**config.mk**
```make
export PLATFORM = ihp-sg13g2
export DESIGN_NAME = control_unit_flat
export DESIGN_NICKNAME = d
export VERILOG_FILES = /design/src/rtl/cpu_pkg.sv /design/src/rtl/control_unit_if.sv /design/src/rtl/control_unit_instr_fields.sv /design/src/rtl/control_unit.sv /design/src/flat_wrapper.sv
export SDC_FILE = /design/constraint.sdc
export NUM_CORES = 1
export LEC_CHECK = 0
export BUFFER_PORTS_ARGS = -buffer_cell sg13g2_buf_4
export CORE_MARGIN = 20
export CORE_UTILIZATION = 38
export DETAILED_ROUTE_END_ITERATION = 10
export REMOVE_ABC_BUFFERS = 1
export SYNTH_ARGS = -nofsm -noshare
export SYNTH_HDL_FRONTEND = slang
export SYNTH_HIERARCHICAL = 1
export SYNTH_SLANG_ARGS = --single-unit
export TNS_END_PERCENT = 30
```
**constraint.sdc**
```tcl
create_clock -name Clk -period 1.12 [get_ports Clk]
set_input_delay 0.056 -clock Clk [delete_from_list [all_inputs] [get_ports Clk]]
set_output_delay 0.056 -clock Clk [all_outputs]
set_load 0.005 [all_outputs]
```
**src/rtl/cpu_pkg.sv**
```systemverilog
// Shared types and constants for the 16-bit processor control path.
package cpu_pkg;

  typedef enum logic [3:0] {
    S_INIT   = 4'd0,
    S_FETCH  = 4'd1,
    S_DECODE = 4'd2,
    S_LOAD_A = 4'd3,
    S_LOAD_B = 4'd4,
    S_STORE  = 4'd5,
    S_ADD    = 4'd6,
    S_SUB    = 4'd7,
    S_NOOP   = 4'd8,
    S_HALT   = 4'd9
  } state_t;

  localparam logic [3:0] OP_NOOP  = 4'h0;
  localparam logic [3:0] OP_STORE = 4'h1;
  localparam logic [3:0] OP_LOAD  = 4'h2;
  localparam logic [3:0] OP_ADD   = 4'h3;
  localparam logic [3:0] OP_SUB   = 4'h4;
  localparam logic [3:0] OP_HALT  = 4'h5;

  localparam logic [2:0] ALU_PASS = 3'b000;
  localparam logic [2:0] ALU_ADD  = 3'b001;
  localparam logic [2:0] ALU_SUB  = 3'b010;

endpackage

```
**src/rtl/control_unit_if.sv**
```systemverilog
// Control-unit bus: instruction in, PC/IR/data-memory/register-file/ALU controls out.
interface control_unit_if #(
  parameter int unsigned DAW  = 8,
  parameter int unsigned RAW  = 4,
  parameter int unsigned ALUW = 3
);
  logic [15:0]     IR;
  logic            PC_Clr;
  logic            PC_Up;
  logic            IR_Ld;
  logic [DAW-1:0]  D_Addr;
  logic            D_Wr;
  logic            RF_s;
  logic [RAW-1:0]  RF_W_Addr;
  logic            RF_W_En;
  logic [RAW-1:0]  RF_Ra_Addr;
  logic [RAW-1:0]  RF_Rb_Addr;
  logic [ALUW-1:0] ALU_s0;
  logic [3:0]      State;

  modport master (
    input  IR,
    output PC_Clr, PC_Up, IR_Ld, D_Addr, D_Wr, RF_s, RF_W_Addr, RF_W_En,
           RF_Ra_Addr, RF_Rb_Addr, ALU_s0, State
  );

  modport slave (
    output IR,
    input  PC_Clr, PC_Up, IR_Ld, D_Addr, D_Wr, RF_s, RF_W_Addr, RF_W_En,
           RF_Ra_Addr, RF_Rb_Addr, ALU_s0, State
  );
endinterface

```
**src/rtl/control_unit_instr_fields.sv**
```systemverilog
// Combinational split of the instruction word into opcode and operand fields.
module instr_fields #(
  parameter int unsigned DAW = 8,
  parameter int unsigned RAW = 4
) (
  input  logic [15:0]    IR,
  output logic [3:0]     op,
  output logic [DAW-1:0] daddr,
  output logic [RAW-1:0] ra,
  output logic [RAW-1:0] rb,
  output logic [RAW-1:0] rw
);
  // ra/rb overlap daddr: arithmetic and memory formats share IR[11:4].
  assign op    = IR[15:12];
  assign daddr = IR[4 +: DAW];
  assign ra    = IR[8 +: RAW];
  assign rb    = IR[4 +: RAW];
  assign rw    = IR[0 +: RAW];
endmodule

```
**src/rtl/control_unit.sv**
```systemverilog
// Instruction-sequencing FSM: FETCH, DECODE, execute; drives PC, IR, memory, RF and ALU controls.
module control_unit
  import cpu_pkg::*;
#(
  parameter int unsigned DAW  = 8,
  parameter int unsigned RAW  = 4,
  parameter int unsigned ALUW = 3
) (
  input  logic           Clk,
  input  logic           Clr,
  control_unit_if.master bus
);

  state_t          state, nxt;
  logic [3:0]      op;
  logic [DAW-1:0]  f_daddr;
  logic [RAW-1:0]  f_ra, f_rb, f_rw;

  logic            n_pc_clr, n_pc_up, n_ir_ld, n_d_wr, n_rf_s, n_rf_w_en;
  logic [DAW-1:0]  n_d_addr;
  logic [RAW-1:0]  n_rf_w_addr, n_rf_ra, n_rf_rb;
  logic [ALUW-1:0] n_alu;

  instr_fields #(.DAW(DAW), .RAW(RAW)) u_fields (
    .IR    (bus.IR),
    .op    (op),
    .daddr (f_daddr),
    .ra    (f_ra),
    .rb    (f_rb),
    .rw    (f_rw)
  );

  always_comb begin
    nxt = state;
    case (state)
      S_INIT:   nxt = S_FETCH;
      S_FETCH:  nxt = S_DECODE;
      S_DECODE: begin
        case (op)
          OP_STORE: nxt = S_STORE;
          OP_LOAD:  nxt = S_LOAD_A;
          OP_ADD:   nxt = S_ADD;
          OP_SUB:   nxt = S_SUB;
          OP_HALT:  nxt = S_HALT;
          default:  nxt = S_NOOP;
        endcase
      end
      S_LOAD_A: nxt = S_LOAD_B;
      S_HALT:   nxt = S_HALT;
      default:  nxt = S_FETCH;
    endcase
  end

  // Outputs are decoded from the state being entered so they are registered yet
  // still Moore-aligned with State; IR is stable from DECODE onwards.
  always_comb begin
    n_pc_clr    = 1'b1;
    n_pc_up     = 1'b0;
    n_ir_ld     = 1'b0;
    n_d_addr    = '0;
    n_d_wr      = 1'b0;
    n_rf_s      = 1'b0;
    n_rf_w_addr = '0;
    n_rf_w_en   = 1'b0;
    n_rf_ra     = '0;
    n_rf_rb     = '0;
    n_alu       = ALUW'(ALU_PASS);
    case (nxt)
      S_INIT:  n_pc_clr = 1'b0;
      S_FETCH: begin
        n_ir_ld = 1'b1;
        n_pc_up = 1'b1;
      end
      S_STORE: begin
        n_d_addr = f_daddr;
        n_rf_ra  = f_rw;
        n_d_wr   = 1'b1;
      end
      S_LOAD_A, S_LOAD_B: begin
        n_d_addr    = f_daddr;
        n_rf_s      = 1'b1;
        n_rf_w_addr = f_rw;
        n_rf_w_en   = (nxt == S_LOAD_B);
      end
      S_ADD, S_SUB: begin
        n_rf_ra     = f_ra;
        n_rf_rb     = f_rb;
        n_rf_w_addr = f_rw;
        n_rf_w_en   = 1'b1;
        n_alu       = (nxt == S_ADD) ? ALUW'(ALU_ADD) : ALUW'(ALU_SUB);
      end
      default: ;
    endcase
  end

  always_ff @(posedge Clk or negedge Clr) begin
    if (!Clr) begin
      state          <= S_INIT;
      bus.PC_Clr     <= 1'b0;
      bus.PC_Up      <= 1'b0;
      bus.IR_Ld      <= 1'b0;
      bus.D_Addr     <= '0;
      bus.D_Wr       <= 1'b0;
      bus.RF_s       <= 1'b0;
      bus.RF_W_Addr  <= '0;
      bus.RF_W_En    <= 1'b0;
      bus.RF_Ra_Addr <= '0;
      bus.RF_Rb_Addr <= '0;
      bus.ALU_s0     <= '0;
    end else begin
      state          <= nxt;
      bus.PC_Clr     <= n_pc_clr;
      bus.PC_Up      <= n_pc_up;
      bus.IR_Ld      <= n_ir_ld;
      bus.D_Addr     <= n_d_addr;
      bus.D_Wr       <= n_d_wr;
      bus.RF_s       <= n_rf_s;
      bus.RF_W_Addr  <= n_rf_w_addr;
      bus.RF_W_En    <= n_rf_w_en;
      bus.RF_Ra_Addr <= n_rf_ra;
      bus.RF_Rb_Addr <= n_rf_rb;
      bus.ALU_s0     <= n_alu;
    end
  end

  assign bus.State = state;

endmodule

```
**src/flat_wrapper.sv**
```systemverilog
// flat-port wrapper written by rule: the top's interface ports become plain ports
module control_unit_flat import cpu_pkg::*;
#(
  parameter int unsigned DAW  = 8,
  parameter int unsigned RAW  = 4,
  parameter int unsigned ALUW = 3
)
  (Clk, Clr, bus_IR, bus_PC_Clr, bus_PC_Up, bus_IR_Ld, bus_D_Addr, bus_D_Wr, bus_RF_s, bus_RF_W_Addr, bus_RF_W_En, bus_RF_Ra_Addr, bus_RF_Rb_Addr, bus_ALU_s0, bus_State);
  control_unit_if #(.DAW(DAW), .RAW(RAW), .ALUW(ALUW)) bus_i ();
  input  logic Clk;
  input  logic Clr;
  input wire logic [$bits(bus_i.IR)-1:0] bus_IR;
  output wire logic [$bits(bus_i.PC_Clr)-1:0] bus_PC_Clr;
  output wire logic [$bits(bus_i.PC_Up)-1:0] bus_PC_Up;
  output wire logic [$bits(bus_i.IR_Ld)-1:0] bus_IR_Ld;
  output wire logic [$bits(bus_i.D_Addr)-1:0] bus_D_Addr;
  output wire logic [$bits(bus_i.D_Wr)-1:0] bus_D_Wr;
  output wire logic [$bits(bus_i.RF_s)-1:0] bus_RF_s;
  output wire logic [$bits(bus_i.RF_W_Addr)-1:0] bus_RF_W_Addr;
  output wire logic [$bits(bus_i.RF_W_En)-1:0] bus_RF_W_En;
  output wire logic [$bits(bus_i.RF_Ra_Addr)-1:0] bus_RF_Ra_Addr;
  output wire logic [$bits(bus_i.RF_Rb_Addr)-1:0] bus_RF_Rb_Addr;
  output wire logic [$bits(bus_i.ALU_s0)-1:0] bus_ALU_s0;
  output wire logic [$bits(bus_i.State)-1:0] bus_State;
  assign bus_i.IR = bus_IR;
  assign bus_PC_Clr = bus_i.PC_Clr;
  assign bus_PC_Up = bus_i.PC_Up;
  assign bus_IR_Ld = bus_i.IR_Ld;
  assign bus_D_Addr = bus_i.D_Addr;
  assign bus_D_Wr = bus_i.D_Wr;
  assign bus_RF_s = bus_i.RF_s;
  assign bus_RF_W_Addr = bus_i.RF_W_Addr;
  assign bus_RF_W_En = bus_i.RF_W_En;
  assign bus_RF_Ra_Addr = bus_i.RF_Ra_Addr;
  assign bus_RF_Rb_Addr = bus_i.RF_Rb_Addr;
  assign bus_ALU_s0 = bus_i.ALU_s0;
  assign bus_State = bus_i.State;
  control_unit #(.DAW(DAW), .RAW(RAW), .ALUW(ALUW)) u_core (.Clk(Clk), .Clr(Clr), .bus(bus_i));
endmodule
```
# == Yosys cells after proc, flatten, opt, wreduce, memory -nomap -nowiden ==
# Cells that the tools add are included.
# totals
reg_bits,32
latch_bits,0
ram_bits,0
rom_bits,0
inputBits,18
wordCells,44
memories,0
# op_classes
add_sub_neg,0
mul,0
n_div,0
n_lt_le_gt_ge,0
n_eq_ne,15
shift,0
mux,13
n_bitwise,0
n_reduce_logical,5
# ops
op,n
$eq 4x3->1 const B,6
$eq 4x2->1 const B,5
$pmux 4 s5,1
$pmux 4 s4,1
$eq 4x1->1 const B,3
$mux 4,2
$mux 8,1
$pmux 4 s2,1
$eq 4x4->1 const B,1
$logic_not 4->1,1
$mux 1,4
$reduce_or 2->1,2
$reduce_or 4->1,1
$mux 3,1
$reduce_or 3->1,1
$mux 2,1
$pmux 1 s2,1

# == Logic depth before layout (Yosys ltp) ==
# logic_depth
word_depth,6
mapped_depth,6

# == Hierarchy ==
# The synthesis kept the hierarchy.
# by_module_without_submodules
mod,instances,cells_each,area_per_inst_um2,seq_area_each_um2
control_unit,1,138,2520.1,1518.7
instr_fields,1,24,174.2,0.0

# == Worst setup path before layout ==
# No wires, ideal clock.
# synth_timing
kind,reg2reg
startpoint,reg u_core.state[0] (netlist: u_core/bus.State[0])
endpoint,"reg, netlist name u_core/bus.RF_Ra_Addr[0]"
setup_time_ns,0.129
arrival_ns,0.738
t_required_ns,0.991
setup_slack_ns,0.253
path_stages_with_launch,5
path_cell_list,dfrbpq_1 buf_8 or4_1 or4_1 o21ai_1
# synth_between
elab_chain_cells,5
elab_cells_between_ends,10
cone_classes,7 x eq/ne; 2 x mux; 1 x reduce/logical
# synth_lines
item,line,rtl
start: declaration,control_unit.sv:14,"state_t state, nxt;"
start signal: assignment,control_unit.sv:111,state <= nxt;
$eq 4x4->1 (tied with other cells),control_unit.sv:35,case (state)
$pmux 4 s4 (*),control_unit.sv:35,
$eq 4x3->1,control_unit.sv:68,case (nxt)
$reduce_or 2->1,control_unit.sv:68,
$pmux 4 s2 (*),control_unit.sv:68,
net u_core.n_rf_ra[0],control_unit.sv:21,"logic [RAW-1:0] n_rf_w_addr, n_rf_ra, n_rf_rb;"
# The timed path passes the listed nets; every way through them passes the cells marked *.

# == Worst setup path after layout ==
# layout_timing
startpoint,in bus_IR[13]
endpoint,"reg, netlist name u_core/bus.RF_Ra_Addr[3]"
# layout_between
elab_chain_cells,6
elab_cells_between_ends,12
cone_classes,8 x eq/ne; 3 x mux; 1 x reduce/logical
# layout_lines
item,line,rtl
start: declaration,flat_wrapper.sv:12,input wire logic [$bits(bus_i.IR)-1:0] bus_IR;
$eq 4x3->1 (tied with other cells),control_unit.sv:39,case (op)
$pmux 4 s5 (*),control_unit.sv:39,
$pmux 4 s4 (*),control_unit.sv:35,
$eq 4x3->1,control_unit.sv:68,
$reduce_or 2->1,control_unit.sv:68,
$pmux 4 s2 (*),control_unit.sv:68,
net u_core.n_rf_ra[3],control_unit.sv:21,
# Marks and branches as above.

==> out/results.ini <==
[synthesis]
ys_ff_latch = 31
syn-instance-count = 162
syn_avg_cell_area_um2 = 16.6
seq_area_frac_synth = 0.564
yosysWarnings = 5
ys_types = 27
syn_area_um2 = 2690

[sta]
fin_crit_sh = 0.926
fin_ws_ns = 0.0832
rsz0062_at_grt = no
hold_viol = 0
tns_ns = 0
worst_pin_slew_ns = 0.347
finalCriticalPeriod_ns = 1.04
drv_fanout = 0
skew_ns = 0.00388
setup_violations = 0
finalMaxSlewViolations = 0
fmax_mhz = 965
slew_headroom = 0.862

[placement]
dp_slack_ns = 0.141
io_buffers = 49
gp_congestion = 0.511
placed_cell_area_um2 = 3210
hpwl_um = 4490

[clocking]
htree_levels = 3
cts_tree = built
cts-root-buf = buf_4
cts.sinks = 31
postCtsSetupRepairBufs = 0
cts.path.max_buffers = 2
path_clk_slew_ns = 0.04
cts_inserted_buffers = 9
clock_latency_ns = 0.22

[final_layout]
design_area_um2 = 3560
diodes = 0
nFillCells = 371
layout.nets = 233
syn_to_final_growth_pct = 32.1
layout-drive-gt1-share = 0.285
most-common-layout-cells = 58 x buf_4, 31 x dfrbpq_1, 19 x inv_1
layout_commonest_cell = buf_4

[pwr]
power_density_nw_per_um2 = 946
p_total_w = 0.00337
peakVddDrop_uv = 5940
p_leak_nw = 221

[routing]
ant_nets = 0
wl_metal2_um = 3130
post-route-drc-count = 0
metal4_length_um = 48
routed_wl_um = 5580
wl_per_cell_um = 26.1
drt_iter0_drc = 50
top_layer = Metal4
avgViaCountPerCell = 5.71
drt_first_pass_iters = 4
vias = 1221
metal3_length_um = 2400

[floorplanning]
die_h_um = 124
die_area_um2 = 15400
n_tap_cell = 0
pin_count = 51
rows = 21
die_w_um = 124
initial_core_util = 0.404
core_area_um2 = 6670

[grt]
antenna_found_initial = 0
gr-total-overflow = 0
groute.usage.overall = 0.0515
grt_pass1_wl_um = 8420
grt_max_degree = 9
grt_pass1_vias = 1232

[setup_path]
r2r-start = u_core/bus.State[2]$_DFF_PN0_
startpoint = bus_IR[13]
cp.required_ns = 1.20
cp-start-kind = primary input
crit_arrival_ns = 1.11
crit_fanout = 8
worstSetupEndpointType = register
critPathKind = primary input to register

[min_path]
hold_path.class = primary input to async pin

[run]
timing.max_cap.violations = 0

[run_status]
outcome = finished clean

-- path summary, 6_finish.rpt --
kind | to | slack (ns) | cells past startpoint
worst max-delay path | u_core/bus.RF_Ra_Addr[3]$_DFF_PN0_ | 0.08 | 5
worst min-delay path | u_core/bus.PC_Clr$_DFF_PN0_ | 0.03 | 1
worst max register to register | u_core/bus.RF_W_Addr[1]$_DFF_PN0_ | 0.11 | 5
worst min register to register | u_core/bus.State[3]$_DFF_PN0_ | 0.33 | 1
max in group asynchronous | u_core/bus.State[2]$_DFF_PN0_ | 0.80 | 2
min in group Clk | u_core/bus.State[2]$_DFF_PN0_ | 0.04 | 3
-- stage by stage --
stage | utilization | hold slack [ns] | cells
final | 0.534 | 0.0279 | 214
after global routing | 0.534 | 0.00545 | 214
after CTS | 0.534 | 0.0213 | 214
after detailed placement | 0.481 | 0.219 | 191
after global placement | 0.481 | 0.217 | 191
after floorplan | - | 0.115 | 128
-- layer usage --
metal | vias up | GRT usage
Metal4 | 0 | 0
Metal3 | 14 | 0.0781
Metal1 | 640 | -
Metal5 | - | 0
Metal2 | 567 | 0.135
-- critical path, stage by stage --
cell           delay [ns]
dlygate4sd3_1        0.35
buf_4                0.10
nor2b_1              0.18
a22oi_1              0.25
o21ai_1              0.17
-- repair_timing --
item                      in CTS  in global routing
resized for setup              0                  0
hold buffers                  13                  0
hold endpoints to repair      16                  0
-- flip-flops by register name, indices dropped and copies added (netlist names) --
signal                 flops
u_core/bus.D_Addr          8
u_core/bus.RF_Ra_Addr      4
u_core/bus.RF_Rb_Addr      4
u_core/bus.RF_W_Addr       4
u_core/bus.State           4
u_core/bus.ALU_s0          2
u_core/bus.D_Wr            1
u_core/bus.IR_Ld           1
u_core/bus.PC_Clr          1
u_core/bus.RF_W_En         1
u_core/bus.RF_s            1
-- area by class of cell --
| type | instances | area [um^2] | share of cell area |
|---|---|---|---|
| Tie cell | 2 | 14.5 | 0.00408 |
| Inverter | 18 | 98.0 | 0.0275 |
| Multi-Input combinational cell | 77 | 766 | 0.215 |
| Timing Repair Buffer | 76 | 1030 | 0.288 |
| Clock buffer | 9 | 131 | 0.0367 |
| Clock inverter | 1 | 5.44 | 0.00153 |
| Sequential cell | 31 | 1520 | 0.427 |
-- cells by family after synthesis --
logic type                share of synthesized area
and+or+nand+nor                               0.187
xor gates and xnor gates                     0.0162
buffers and inverters                         0.147
DFF                                           0.564
other                                       0.00539
AOI/OAI and AO/OA                            0.0808
-- cell usage after synthesis --
cell | n | area share
buf_4 | 2 | 0.011
o21ai_1 | 8 | 0.027
a221oi_1 | 1 | 0.0054
xor2_1 | 1 | 0.0054
dfrbpq_1 | 31 | 0.56
nor2_2 | 1 | 0.0040
a21o_1 | 1 | 0.0047
tielo | 1 | 0.0027
a21oi_2 | 1 | 0.0054
nand4_1 | 8 | 0.032
nand3_1 | 3 | 0.010
nand3b_1 | 2 | 0.0094
nor2_1 | 7 | 0.019
nand2b_1 | 4 | 0.013
a21oi_1 | 9 | 0.030
a22oi_1 | 2 | 0.0081
tiehi | 1 | 0.0027
inv_1 | 18 | 0.036
xnor2_1 | 2 | 0.011
nor3_1 | 14 | 0.047
or4_1 | 5 | 0.027
buf_2 | 2 | 0.0067
nand2_1 | 4 | 0.011
or2_2 | 1 | 0.0040
buf_8 | 2 | 0.018
buf_1 | 28 | 0.075
nor2b_1 | 3 | 0.010
-- power by group --
| group | internal [W] | switching (W) |
|---|---|---|
| registers | 0.00182 | 0.000104 |
| logic | 0.000455 | 0.000442 |
| clock network | 0.000295 | 0.000249 |
No activity file was read; power rests on OpenSTA's default activity.
